===== src/rtl/breakout_bounce_arbiter_if.sv =====
// rtl/breakout_bounce_arbiter_if.sv - column request / bounce command bundle for the bounce arbiter
interface breakout_bounce_arbiter_if #(
  parameter int NUM_COLS = 6
);
  logic                  frame_tick;
  logic [NUM_COLS-1:0]   req_u;
  logic [NUM_COLS-1:0]   req_d;
  logic [NUM_COLS-1:0]   req_l;
  logic [NUM_COLS-1:0]   req_r;
  logic [5*NUM_COLS-1:0] col_count;
  logic                  bounce_valid;
  logic [1:0]            bounce_dir;
  logic [2:0]            bounce_col;
  logic                  busy;
  logic [7:0]            blocks_cleared;
  logic                  level_clear;
  logic [15:0]           hit_total;

  // Columns and frame timing side
  modport master (
    output frame_tick, req_u, req_d, req_l, req_r, col_count,
    input  bounce_valid, bounce_dir, bounce_col, busy, blocks_cleared, level_clear, hit_total
  );

  // Arbiter side
  modport slave (
    input  frame_tick, req_u, req_d, req_l, req_r, col_count,
    output bounce_valid, bounce_dir, bounce_col, busy, blocks_cleared, level_clear, hit_total
  );
endinterface


===== src/rtl/breakout_bounce_arbiter.sv =====
// rtl/breakout_bounce_arbiter.sv - round-robin bounce arbiter with frame-tick cooldown; BREAKOUT_HIT_STATS_EN enables hit_total
module breakout_bounce_arbiter #(
  parameter int NUM_COLS       = 6,
  parameter int BLOCKS_PER_COL = 8,
  parameter int COOLDOWN_TICKS = 2
) (
  input logic                      clk,
  input logic                      reset,
  breakout_bounce_arbiter_if.slave bus
);
  localparam logic [7:0] CLEAR_TARGET  = 8'(NUM_COLS * BLOCKS_PER_COL);
  localparam logic [3:0] COOLDOWN_INIT = 4'(COOLDOWN_TICKS);
  localparam logic [2:0] LAST_COL      = 3'(NUM_COLS - 1);
  localparam logic [3:0] NUM_COLS_W    = 4'(NUM_COLS);

  typedef enum logic [1:0] {IDLE, GRANT, COOLDOWN} state_t;

  state_t              state;
  logic [2:0]          rr_ptr;
  logic [3:0]          cooldown_cnt;
  logic [NUM_COLS-1:0] col_req;
  logic                any_req;
  logic [2:0]          pick_col;
  logic [1:0]          pick_dir;
  logic [7:0]          count_sum;

  assign col_req = bus.req_u | bus.req_d | bus.req_l | bus.req_r;
  assign any_req = |col_req;

  // Pick the first requesting column at or above rr_ptr (wrapping), then its direction, vertical first
  always_comb begin
    logic [3:0] idx;
    logic       found;
    idx      = '0;
    found    = 1'b0;
    pick_col = '0;
    pick_dir = '0;
    for (int k = 0; k < NUM_COLS; k++) begin
      idx = {1'b0, rr_ptr} + 4'(k);
      if (idx >= NUM_COLS_W) idx = idx - NUM_COLS_W;
      if (!found && col_req[idx[2:0]]) begin
        found    = 1'b1;
        pick_col = idx[2:0];
      end
    end
    if (bus.req_d[pick_col])      pick_dir = 2'd1;
    else if (bus.req_u[pick_col]) pick_dir = 2'd0;
    else if (bus.req_l[pick_col]) pick_dir = 2'd2;
    else                          pick_dir = 2'd3;
  end

  // Total of all per-column hit counts, zero-extended to 8 bits
  always_comb begin
    count_sum = '0;
    for (int i = 0; i < NUM_COLS; i++) begin
      count_sum = count_sum + {3'b000, bus.col_count[5*i +: 5]};
    end
  end

  // Bounce FSM with registered command, busy, score total and sticky level-clear
  always_ff @(posedge clk) begin
    if (reset) begin
      state              <= IDLE;
      rr_ptr             <= '0;
      cooldown_cnt       <= '0;
      bus.bounce_valid   <= 1'b0;
      bus.bounce_dir     <= '0;
      bus.bounce_col     <= '0;
      bus.busy           <= 1'b0;
      bus.blocks_cleared <= '0;
      bus.level_clear    <= 1'b0;
    end else begin
      bus.blocks_cleared <= count_sum;
      if (bus.blocks_cleared == CLEAR_TARGET) bus.level_clear <= 1'b1;

      case (state)
        IDLE: begin
          // Once the level is clear the arbiter parks here for good
          if (any_req && !bus.level_clear) begin
            state            <= GRANT;
            bus.bounce_valid <= 1'b1;
            bus.bounce_dir   <= pick_dir;
            bus.bounce_col   <= pick_col;
          end
        end
        GRANT: begin
          bus.bounce_valid <= 1'b0;
          rr_ptr           <= (bus.bounce_col == LAST_COL) ? 3'd0 : bus.bounce_col + 3'd1;
          if (COOLDOWN_TICKS == 0) begin
            state <= IDLE;
          end else begin
            cooldown_cnt <= COOLDOWN_INIT;
            bus.busy     <= 1'b1;
            state        <= COOLDOWN;
          end
        end
        COOLDOWN: begin
          // Requests seen here are simply ignored; only frame ticks matter
          if (bus.frame_tick) begin
            if (cooldown_cnt <= 4'd1) begin
              cooldown_cnt <= '0;
              bus.busy     <= 1'b0;
              state        <= IDLE;
            end else begin
              cooldown_cnt <= cooldown_cnt - 4'd1;
            end
          end
        end
        default: begin
          state            <= IDLE;
          bus.bounce_valid <= 1'b0;
          bus.busy         <= 1'b0;
        end
      endcase
    end
  end

`ifdef BREAKOUT_HIT_STATS_EN
  // Saturating count of grant cycles
  always_ff @(posedge clk) begin
    if (reset) begin
      bus.hit_total <= '0;
    end else if (state == GRANT && bus.hit_total != 16'hFFFF) begin
      bus.hit_total <= bus.hit_total + 16'd1;
    end
  end
`else
  assign bus.hit_total = 16'h0000;
`endif
endmodule


===== src/flat_wrapper.sv =====
// flat-port wrapper written by rule: the top's interface ports become plain ports
module breakout_bounce_arbiter_flat 
#(
  parameter int NUM_COLS       = 6,
  parameter int BLOCKS_PER_COL = 8,
  parameter int COOLDOWN_TICKS = 2
)
  (clk, reset, bus_frame_tick, bus_req_u, bus_req_d, bus_req_l, bus_req_r, bus_col_count, bus_bounce_valid, bus_bounce_dir, bus_bounce_col, bus_busy, bus_blocks_cleared, bus_level_clear, bus_hit_total);
  breakout_bounce_arbiter_if #(.NUM_COLS(NUM_COLS)) bus_i ();
  input logic clk;
  input logic reset;
  input wire logic [$bits(bus_i.frame_tick)-1:0] bus_frame_tick;
  input wire logic [$bits(bus_i.req_u)-1:0] bus_req_u;
  input wire logic [$bits(bus_i.req_d)-1:0] bus_req_d;
  input wire logic [$bits(bus_i.req_l)-1:0] bus_req_l;
  input wire logic [$bits(bus_i.req_r)-1:0] bus_req_r;
  input wire logic [$bits(bus_i.col_count)-1:0] bus_col_count;
  output wire logic [$bits(bus_i.bounce_valid)-1:0] bus_bounce_valid;
  output wire logic [$bits(bus_i.bounce_dir)-1:0] bus_bounce_dir;
  output wire logic [$bits(bus_i.bounce_col)-1:0] bus_bounce_col;
  output wire logic [$bits(bus_i.busy)-1:0] bus_busy;
  output wire logic [$bits(bus_i.blocks_cleared)-1:0] bus_blocks_cleared;
  output wire logic [$bits(bus_i.level_clear)-1:0] bus_level_clear;
  output wire logic [$bits(bus_i.hit_total)-1:0] bus_hit_total;
  assign bus_i.frame_tick = bus_frame_tick;
  assign bus_i.req_u = bus_req_u;
  assign bus_i.req_d = bus_req_d;
  assign bus_i.req_l = bus_req_l;
  assign bus_i.req_r = bus_req_r;
  assign bus_i.col_count = bus_col_count;
  assign bus_bounce_valid = bus_i.bounce_valid;
  assign bus_bounce_dir = bus_i.bounce_dir;
  assign bus_bounce_col = bus_i.bounce_col;
  assign bus_busy = bus_i.busy;
  assign bus_blocks_cleared = bus_i.blocks_cleared;
  assign bus_level_clear = bus_i.level_clear;
  assign bus_hit_total = bus_i.hit_total;
  breakout_bounce_arbiter #(.NUM_COLS(NUM_COLS), .BLOCKS_PER_COL(BLOCKS_PER_COL), .COOLDOWN_TICKS(COOLDOWN_TICKS)) u_core (.clk(clk), .reset(reset), .bus(bus_i));
endmodule

===== config.mk =====
export PLATFORM = asap7
export DESIGN_NAME = breakout_bounce_arbiter_flat
export DESIGN_NICKNAME = d
export VERILOG_FILES = /design/src/rtl/breakout_bounce_arbiter_if.sv /design/src/rtl/breakout_bounce_arbiter.sv /design/src/flat_wrapper.sv
export SDC_FILE = /design/constraint.sdc
export NUM_CORES = 1
export LEC_CHECK = 0
export ABC_AREA = 1
export BUFFER_PORTS_ARGS = -buffer_cell BUFx2_ASAP7_75t_R
export CORE_MARGIN = 3
export CORE_UTILIZATION = 59
export CORNER = TC
export DETAILED_ROUTE_END_ITERATION = 10
export HOLD_SLACK_MARGIN = 2.0
export PLACE_DENSITY = 0.88
export SYNTH_ARGS = -nofsm -noshare
export SYNTH_HDL_FRONTEND = slang
export SYNTH_SLANG_ARGS = --single-unit

===== constraint.sdc =====
# times in ps, capacitances in fF
create_clock -name clk -period 1330 [get_ports clk]
set_input_delay 66.5 -clock clk [delete_from_list [all_inputs] [get_ports clk]]
set_output_delay 66.5 -clock clk [all_outputs]
set_load 2 [all_outputs]

==> results of run 1 <==
==> worst max-delay path, stage by stage <==
cell	delay, ps
BUFx2	16
AND2x2	24
FAx1	24
OR4x1	40
OA211x2	36
XOR2x2	35
FAx1	57
FAx1	71
FAx1	76
AND2x2	35
INVx1	12
AND3x1	24
INVx1	10
OA211x2	35
AO21x1	29
NAND2x1	13
AND3x1	26
==> synthesized netlist by cell type, types with 9 or more instances <==
cell,count
AND2x2,11
AO21x1,24
FAx1,17
BUFx2,17
NOR2x2,9
NAND2x1,25
AOI21x1,39
OA21x2,16
NOR2x1,39
OAI21x1,23
AND3x1,12
DFFHQNx1,25
INVx1,74
==> placed cells by master, fill, tap and decap left out, types with 2 or more instances in the layout <==
cell type	n
BUFx2	75
XNOR2x2	5
AND4x1	2
INVx5	2
OAI21x1	23
INVx8	2
INVx1	74
NAND3x1	3
NOR2x1	39
AND3x1	12
OA21x2	16
FAx1	17
AOI211x1	3
DFFHQNx1	25
NOR2x2	9
NAND2x2	4
NAND2x1	25
AOI21x1	39
TIELOx1	16
XOR2x2	5
AND2x2	11
OA211x2	4
AO21x1	24
AND5x1	2
==> per-layer routing <==
| metal | share of wire | vias up | routed length (µm) |
|---|---|---|---|
| M2 | 0.29 | 1600 | 271 |
| M7 | 0 | - | 0 |
| M5 | 0.084 | 0 | 80 |
| M4 | 0.19 | 47 | 179 |
| M1 | - | 1276 | - |
| M6 | 0 | 0 | 0 |
| M3 | 0.44 | 180 | 417 |
==> state kept, by name, summed over array words and instances, names as in the netlist <==
register and flops:
u_core.bus.level_clear 1, u_core.bus.bounce_col 3, u_core.state 2, u_core.bus.busy 1, u_core.cooldown_cnt 4, u_core.bus.blocks_cleared 8, u_core.bus.bounce_valid 1, u_core.bus.bounce_dir 2
u_core.rr_ptr 3
==> worst max path at each step <==
stage                      from                                 endpoint  slack (ps)  cells past startpoint
4_1_cts        bus_col_count[5]  u_core.bus.blocks_cleared[6]$_SDFF_PP0_         736                     17
3_3_place_gp   bus_col_count[5]  u_core.bus.blocks_cleared[6]$_SDFF_PP0_         690                     17
3_5_place_dp   bus_col_count[5]  u_core.bus.blocks_cleared[6]$_SDFF_PP0_         678                     17
6_report       bus_col_count[5]  u_core.bus.blocks_cleared[6]$_SDFF_PP0_         735                     17
5_1_grt        bus_col_count[5]  u_core.bus.blocks_cleared[6]$_SDFF_PP0_         714                     17
2_1_floorplan  bus_col_count[0]  u_core.bus.blocks_cleared[6]$_SDFF_PP0_         727                     16
==> stage by stage <==
step | utilization | worst slack (ps) | instance area, µm²
after detailed placement | 0.702 | 678 | 47.9
after CTS | 0.708 | 736 | 48.3
after global placement | 0.702 | 690 | 47.9
after floorplan | - | 727 | 43.1
final | 0.708 | 735 | 48.3
after global routing | 0.708 | 714 | 48.3
==> power groups by stage <==
stage	sequential, W	combinational (W)	clock (W)
after floorplan	0.0000350	0.0000901	0
after global placement	0.0000368	0.0000999	0
after detailed placement	0.0000369	0.000102	0
after CTS	0.0000358	0.000102	0.0000120
after global routing	0.0000361	0.000107	0.0000128
final	0.0000357	0.000101	0.0000121
==> final cells by class <==
| cell class | count | area share |
|---|---|---|
| tie cells | 16 | 0.0145 |
| repair buffers | 72 | 0.109 |
| clock buffers | 4 | 0.00875 |
| inverters | 80 | 0.0803 |
| multi-input cells | 253 | 0.601 |
| well taps | 60 | 0.0362 |
| flip-flops and latches | 25 | 0.151 |
==> cells by family (layout without fill, tap and decap cells) <==
kind of cell             Yosys count  after routing  synth area share
AND/OR/NAND/NOR                  114            114             0.272
AO/OA/AOI/OAI                    111            111             0.288
buffers and inverters            102            156             0.143
flip-flops                        25             25             0.172
adder cells (fa/ha/maj)           17             17            0.0818
XOR/XNOR                          11             11            0.0419
other                              1             16           0.00103
==> metrics.txt, run 1 <==
FILL cells=352; CP Class=in2reg; Buffers on Ports=72; r2r endpoint=u_core.bus.bounce_dir[1]$_SDFFE_PP0P_; GR Util M3=0.103; Net Switching=around 0.000070 W; Crit. End Element=flip-flop; Max Fanout on Critical Path=3; Worst R2R Setup Slack=789 ps; DRT Wirelength=949 µm; number of global-route vias before repair=3171; Tmin final=595 ps; Post-CTS Setup Bufs=0; Placer Congestion=just under 0.6; Worst Clk Skew=between 4 and 5 ps; max-slew violation count=0; initial DRC count=32; hold_buf cts=0; Hold Crit Depth=2; HPWL Detailed=885 µm; hold_ws=34.7 ps; Critical Path Start Type=primary input; Gate power share=0.679; clk sinks=25; pin count of the biggest net entering global routing=18; die area=210 µm²; LEAKAGE=37.6 nW; Synth Warn #=1; Slew HR=0.456; PwrDens=3090 nW/µm²; sequential share of power=0.240; total gr overflow=0; Finished Layout Cells=slightly above 500; period utilisation layout=0.448; Rows=30; worst hold start=bus_col_count[25]; Top FF cell, synth=DFFHQNx1; Register Area=between 7 and 8 µm²; max-cap violations=0; Final Hold Fails=0; first-pass GRT wire length=1.51 mm; RR Startpoint=u_core.rr_ptr[0]$_SDFFE_PP0P_; Multi-input gate area=approximately 29 µm²; GR Util M4=0.0495; Mapped Area=42.4 µm²; average wire per standard cell=1.86 µm; DRC=0; Via density=6.08; die width=14.5 µm; Clock Latency Late Sink=50 ps; synthesized flop and latch total=25; switch share=0.469; leading area contributor after synthesis=DFFHQNx1; RSZ-0062 raised after global routing=no; I/O Pins=89; mean area per synthesized cell=0.111 µm²; critical path data arrival time=633 ps; Max IR drop VDD=826 µV; Post-DRT Antenna Nets=0; M2 usage=0.0916; Req. time, crit path=1367 ps; fmax=1.68 GHz; Final Setup Violations=0; Hold Path Class=in2reg; CTS tree=done; Clk pwr share=0.081; Clock Tree Buf Depth=2; fraction of layout cells with a size suffix above 1=0.311; H-tree levels=1; layout net count=roughly 530; post_cts resized=0; Via Count=3103; area added between synthesis and finish=13.9%; FFs w/ async S/R, synth=0; hold path endpoint=u_core.bus.blocks_cleared[0]$_SDFF_PP0_; Starting Density=0.622; Worst Max-Slew Pin Slew=174 ps; gr usage total=0.0551; Overall Power=0.000149 W; Distinct cells, synth=39; Int Pwr=0.0000792 W; GR peak layer=M3; setup TNS=0 ps; n_diodes=0; top cell type's share of synthesized area=0.172; Synth Instances=roughly 380; top cells by area, synth=DFFHQNx1 (17%), AOI21x1 (11%), FAx1 (8.2%); cells on worst reg2reg path=16; sequential element share of the synthesized area=0.172; core region area=between 60 and 70 µm²; 1st-pass router iterations=4; Placed Instances=~510; clk slew on worst S/H paths=41 ps; Die Height=approximately 14 µm; root buf cell=BUFx2; run status=complete, no violations; total CTS buffers=3
Power figures use the tool's default switching activity.
==> run 2: changes to the inputs <==
--- a/config.mk
+++ b/config.mk
@@ -8,11 +8,11 @@
 export ABC_AREA = 1
 export BUFFER_PORTS_ARGS = -buffer_cell BUFx2_ASAP7_75t_R
 export CORE_MARGIN = 3
-export CORE_UTILIZATION = 59
+export CORE_UTILIZATION = 55
 export CORNER = TC
 export DETAILED_ROUTE_END_ITERATION = 10
 export HOLD_SLACK_MARGIN = 2.0
-export PLACE_DENSITY = 0.88
+export PLACE_DENSITY = 0.83
 export SYNTH_ARGS = -nofsm -noshare
 export SYNTH_HDL_FRONTEND = slang
 export SYNTH_SLANG_ARGS = --single-unit
==> constraint.sdc (replaced) <==
# times in ps, capacitances in fF
create_clock -name clk -period 610 [get_ports clk]
set_input_delay 30.5 -clock clk [delete_from_list [all_inputs] [get_ports clk]]
set_output_delay 30.5 -clock clk [all_outputs]
set_load 2 [all_outputs]
==> run 2 against run 1 <==
Against the previous run: register-to-register slack worse by 680 ps; setup slack worse by 690 ps; combinational power up 120%; via count up 1.4%; design area up 1.1%; critical path depth unchanged; die area up 4.2%; non-clock buffer count up 3; first-iteration DRC count down 22%; largest power group unchanged; highest routed layer unchanged.
==> metrics.txt, run 2 (same netlist as run 1, synthesis figures left out) <==
total CTS buffers=3; Worst Max-Slew Pin Slew=114 ps; LEAKAGE=38.3 nW; period utilisation layout=0.920; Clk pwr share=0.111; Critical Path Start Type=primary input; worst hold start=bus_col_count[25]; Via Count=3145; WL M3=389 µm; max reg flops=8; sequential share of power=0.228; number of global-route vias before repair=3241; most frequent cells in the layout=BUFx2 (77), INVx1 (74), NOR2x1 (39), AOI21x1 (39); gr usage total=0.0531; first-pass GRT wire length=roughly 1.5 mm; Biggest register=u_core.bus.blocks_cleared; Rows=31; average wire per standard cell=between 1.5 and 2 µm; PwrDens=6880 nW/µm²; Buffers on Ports=72; DRT Wirelength=938 µm; initial DRC count=25; H-tree levels=1; Placer Congestion=slightly below 0.6; Hold Path Class=in2reg; max-cap violations=0; fmax=1.78 GHz; Slew HR=0.645; Final Hold Fails=0; area added between synthesis and finish=15.2%; I/O Pins=89; Max IR drop VDD=1960 µV; 1st-pass router iterations=4; worst path bufs/invs=3; clk slew on worst S/H paths=44 ps; HPWL Detailed=just under 900 µm; DP Worst Slack=-13.1 ps; Final WS setup=a little under 50 ps; clk sinks=25; RR Startpoint=u_core.rr_ptr[1]$_SDFFE_PP0P_; Final Setup Violations=0; CP Depth=17; Clock Latency Late Sink=53 ps; fin area=48.8 µm²; CP Class=in2reg; slowest stage cell, crit path=FAx1; RSZ-0062 raised after global routing=no; total gr overflow=0; fraction of layout cells with a size suffix above 1=0.316; post_cts resized=0; die width=roughly 15 µm; switch share=0.458; Tmin final=561 ps; Post-DP Area=48.0 µm²; critical path's top delay family=adder cells; Die Height=14.8 µm; CP Cell Sequence=BUFx2 -> AND2x2 -> FAx1 -> OR4x1 -> OA211x2 -> XOR2x2 -> FAx1 -> FAx1 -> FAx1 -> AND2x2 -> INVx1 -> AND3x1 -> INVx1 -> OA211x2 -> AO21x1 -> NAND2x1 -> AND3x1; root buf cell=BUFx2; die area=218 µm²; Net Switching=0.000154 W; DRT M2 WL=277 µm; run status=complete, no violations; FILL cells=403; Via density=~6.1; Clock Tree Buf Depth=2; Req. time, crit path=651 ps; max-slew violation count=0; Post-DRT Antenna Nets=0; CP peak stage delay=~80 ps; routed wl M4=170 µm; n_diodes=0; pin count of the biggest net entering global routing=18; Crit. End Element=flip-flop; Placed Instances=between 500 and 600; cells on worst reg2reg path=17; CTS tree=done; DRC=0; commonest non-fill, non-tap cell in the layout=BUFx2; Finished Layout Cells=515; Worst Clk Skew=6.15 ps; Gate power share=0.661; layout net count=528; Max Fanout on Critical Path=3; critical path data arrival time=approximately 600 ps; Starting Density=0.579; core region area=around 73 µm²; CP startpoint=bus_col_count[5]; crit-path most repeated cell=FAx1; Hold Crit Depth=3; largest registers=u_core.bus.blocks_cleared (8), u_core.cooldown_cnt (4); Int Pwr=0.000182 W
run 2: cell count changes in the layout (fill, tap and decap cells not counted), sizes merged:
cell	before	now
BUF	76	79
run 2: path summary, 6_finish.rpt:
path                                                  end  slack (ps)
setup / recovery  u_core.bus.blocks_cleared[6]$_SDFF_PP0_          49
setup reg to reg    u_core.bus.bounce_dir[1]$_SDFFE_PP0P_         106
hold / removal    u_core.bus.blocks_cleared[0]$_SDFF_PP0_          14
hold reg to reg             u_core.rr_ptr[2]$_SDFFE_PP0P_          61
run 2: routing by layer:
layer	up-vias	share of wire	track usage
M1	1283	-	-
M2	1644	0.30	0.0896
M3	165	0.41	0.0956
M4	53	0.18	0.0490
M5	0	0.11	0.0295
M6	0	0	0
M7	-	0	0
run 2: power by group through the flow:
stage | combinational [W] | sequential, W | clock [W]
after floorplan | 0.000197 | 0.0000763 | 0
after global placement | 0.000219 | 0.0000793 | 0
after detailed placement | 0.000223 | 0.0000793 | 0
after CTS | 0.000224 | 0.0000768 | 0.0000374
after global routing | 0.000235 | 0.0000776 | 0.0000387
final | 0.000222 | 0.0000767 | 0.0000374
run 2: worst register-to-register path: cells and delay by family (launching register included):
kind | cells | stage delay (ps)
flip-flops | 1 | 103
AO/OA/AOI/OAI | 5 | 120
AND/OR/NAND/NOR | 9 | 200
buffers and inverters | 3 | 65
run 2: layout make-up:
class,count,area (µm²),area share
repair buffers,75,5.48,0.112
clock buffers,4,0.656,0.0134
inverters,80,3.88,0.0794
flip-flops and latches,25,7.29,0.149
multi-input cells,253,29.0,0.594
tie cells,16,0.700,0.0143
well taps,62,1.81,0.0370
run 2: stage by stage:
step	hold slack [ps]	setup TNS [ps]	power, W	util
finish	14.1	0	0.000336	0.667
global route	12.5	0	0.000352	0.667
floorplan	41.3	0	0.000273	-
global placement	60.9	0	0.000299	0.656
CTS	13.9	0	0.000338	0.667
detailed placement	60.8	-24.4	0.000303	0.656
run 2: what timing repair did:
| action | 4_1_cts | 5_1_grt |
|---|---|---|
| setup buffers | 0 | 0 |
| setup endpoints to repair | 0 | 0 |
| hold buffers | 2 | 0 |
| endpoints found under the hold margin | 4 | 0 |
==> run 3: changes to the inputs <==
--- a/config.mk
+++ b/config.mk
@@ -11,6 +11,7 @@
 export CORE_UTILIZATION = 55
 export CORNER = TC
 export DETAILED_ROUTE_END_ITERATION = 10
+export GPL_TIMING_DRIVEN = 0
 export HOLD_SLACK_MARGIN = 2.0
 export PLACE_DENSITY = 0.83
 export SYNTH_ARGS = -nofsm -noshare
==> run 3 against run 2 <==
Against the previous run: largest power group unchanged; power rose by 1.2%; design area increased by 4.1%; flip-flop and latch count is the same; critical path type unchanged; critical endpoint unchanged; largest cell class unchanged; critical path depth did not move; maximum frequency grew 2.0%; global-route usage barely moved.
==> metrics.txt, run 3 (same netlist as run 1, synthesis figures left out) <==
HPWL Detailed=just under 900 µm; largest registers=u_core.bus.blocks_cleared (8), u_core.cooldown_cnt (4); initial DRC count=33; area added between synthesis and finish=19.9%; I/O Pins=89; Rows=31; DRC=0; Final Hold Fails=0; critical path data arrival time=589 ps; Slew HR=0.674; Clock Latency Late Sink=52 ps; first-pass GRT wire length=1.50 mm; Finished Layout Cells=535; Max Fanout on Critical Path=3; Tmin final=550 ps; DRT Wirelength=935 µm; 1st-pass router iterations=4; fraction of layout cells with a size suffix above 1=0.345; die area=between 200 and 250 µm²; Clock Tree Buf Depth=2; CTS tree=done; root buf cell=BUFx2; max-cap violations=0; average wire per standard cell=1.75 µm; total CTS buffers=3; Multi-input gate area=slightly below 30 µm²; final core utilization=0.695; H-tree levels=1; Crit. End Element=flip-flop; commonest non-fill, non-tap cell in the layout=BUFx2; Via Count=roughly 3200; Worst Clk Skew=just over 6 ps; Biggest register=u_core.bus.blocks_cleared; pin count of the biggest net entering global routing=16; CP Class=in2reg; n_diodes=0; run status=complete, no violations; Worst Max-Slew Pin Slew=roughly 100 ps; max reg flops=8; fmax=1.82 GHz; Starting Density=0.579; fin area=50.9 µm²; core region area=approximately 73 µm²; period utilisation layout=0.901; Hold Path Class=in2reg; most frequent cells in the layout=BUFx2 (93), INVx1 (74), NOR2x1 (39), AOI21x1 (39); LEAKAGE=~42 nW; clk sinks=25; max-slew violation count=0; gr usage total=0.0532; Placed Instances=between 500 and 600; Die Height=14.8 µm; Critical Path Start Type=primary input; Post-DP Area=50.1 µm²; Via density=6.04; Final Setup Violations=0; RSZ-0062 raised after global routing=no; Req. time, crit path=650 ps; number of global-route vias before repair=3243; die width=between 10 and 15 µm; layout net count=548; setup TNS=0 ps; Placer Congestion=between 0.5 and 0.6; Register Area=7.29 µm²; Max IR drop VDD=2120 µV; hold_ws=roughly 6 ps; total gr overflow=0; clk slew on worst S/H paths=44 ps; Post-CTS Setup Bufs=0; Buffers on Ports=71; PwrDens=6690 nW/µm²; FILL cells=409; Post-DRT Antenna Nets=0
## run 3: cell types whose count changed in the layout (fill, tap and decap cells not counted), sizes merged
cell,delta
BUF,+20
## run 3: final timing paths
| check | from | to | slack [ps] | cells past startpoint |
|---|---|---|---|---|
| worst max-delay path | bus_col_count[0] | u_core.bus.blocks_cleared[6]$_SDFF_PP0_ | 60 | 17 |
| worst max register to register | u_core.rr_ptr[0]$_SDFFE_PP0P_ | u_core.bus.bounce_dir[1]$_SDFFE_PP0P_ | 135 | 17 |
| worst min register to register | u_core.bus.bounce_col[2]$_SDFFE_PP0P_ | u_core.rr_ptr[2]$_SDFFE_PP0P_ | 60 | 2 |
| worst min-delay path | reset | u_core.bus.bounce_dir[1]$_SDFFE_PP0P_ | 6 | 3 |
## run 3: power by group
group | total, W | switching, W | internal [W]
clock network | 0.0000367 | 0.0000154 | 0.0000213
registers | 0.0000748 | 0.00000655 | 0.0000682
logic | 0.000229 | 0.000131 | 0.0000972
total | 0.000340 | 0.000153 | 0.000187
## run 3: cell type report
class,count,area share
repair buffers,73,0.105
multi-input cells,253,0.571
plain buffers,22,0.0427
tie cells,16,0.0138
inverters,80,0.0763
flip-flops and latches,25,0.143
well taps,62,0.0356
clock buffers,4,0.0129
## run 3: timing repair
item                       4_1_cts  5_1_grt
hold endpoints to repair         7        0
setup endpoints to repair        0        0
resized for setup                0        0
hold buffers                     2        0
## run 3: worst max-delay path, cell delays in order
cell and delay (ps):
BUFx2 16, AND2x2 23, FAx1 23, OR4x1 39
OA211x2 37, XOR2x2 36, FAx1 57, FAx1 70
FAx1 74, AND2x2 35, INVx1 12, AND3x1 24
INVx1 10, OA211x2 35, AO21x1 28, NAND2x1 13
AND3x1 26
## run 3: metal layers
metal,vias up,global-route usage,wire [µm]
M3,176,0.0935,381
M4,54,0.0477,176
M5,0,0.0295,104
M6,0,0,0
M1,1322,-,-
M2,1677,0.0938,272
M7,-,0,0
## run 3: through the flow
stage	power, W	setup slack, ps
after detailed placement	0.000307	-2.08
after floorplan	0.000273	42.9
after CTS	0.000342	58.4
final	0.000340	60.2
after global routing	0.000356	35.1
after global placement	0.000304	1.66
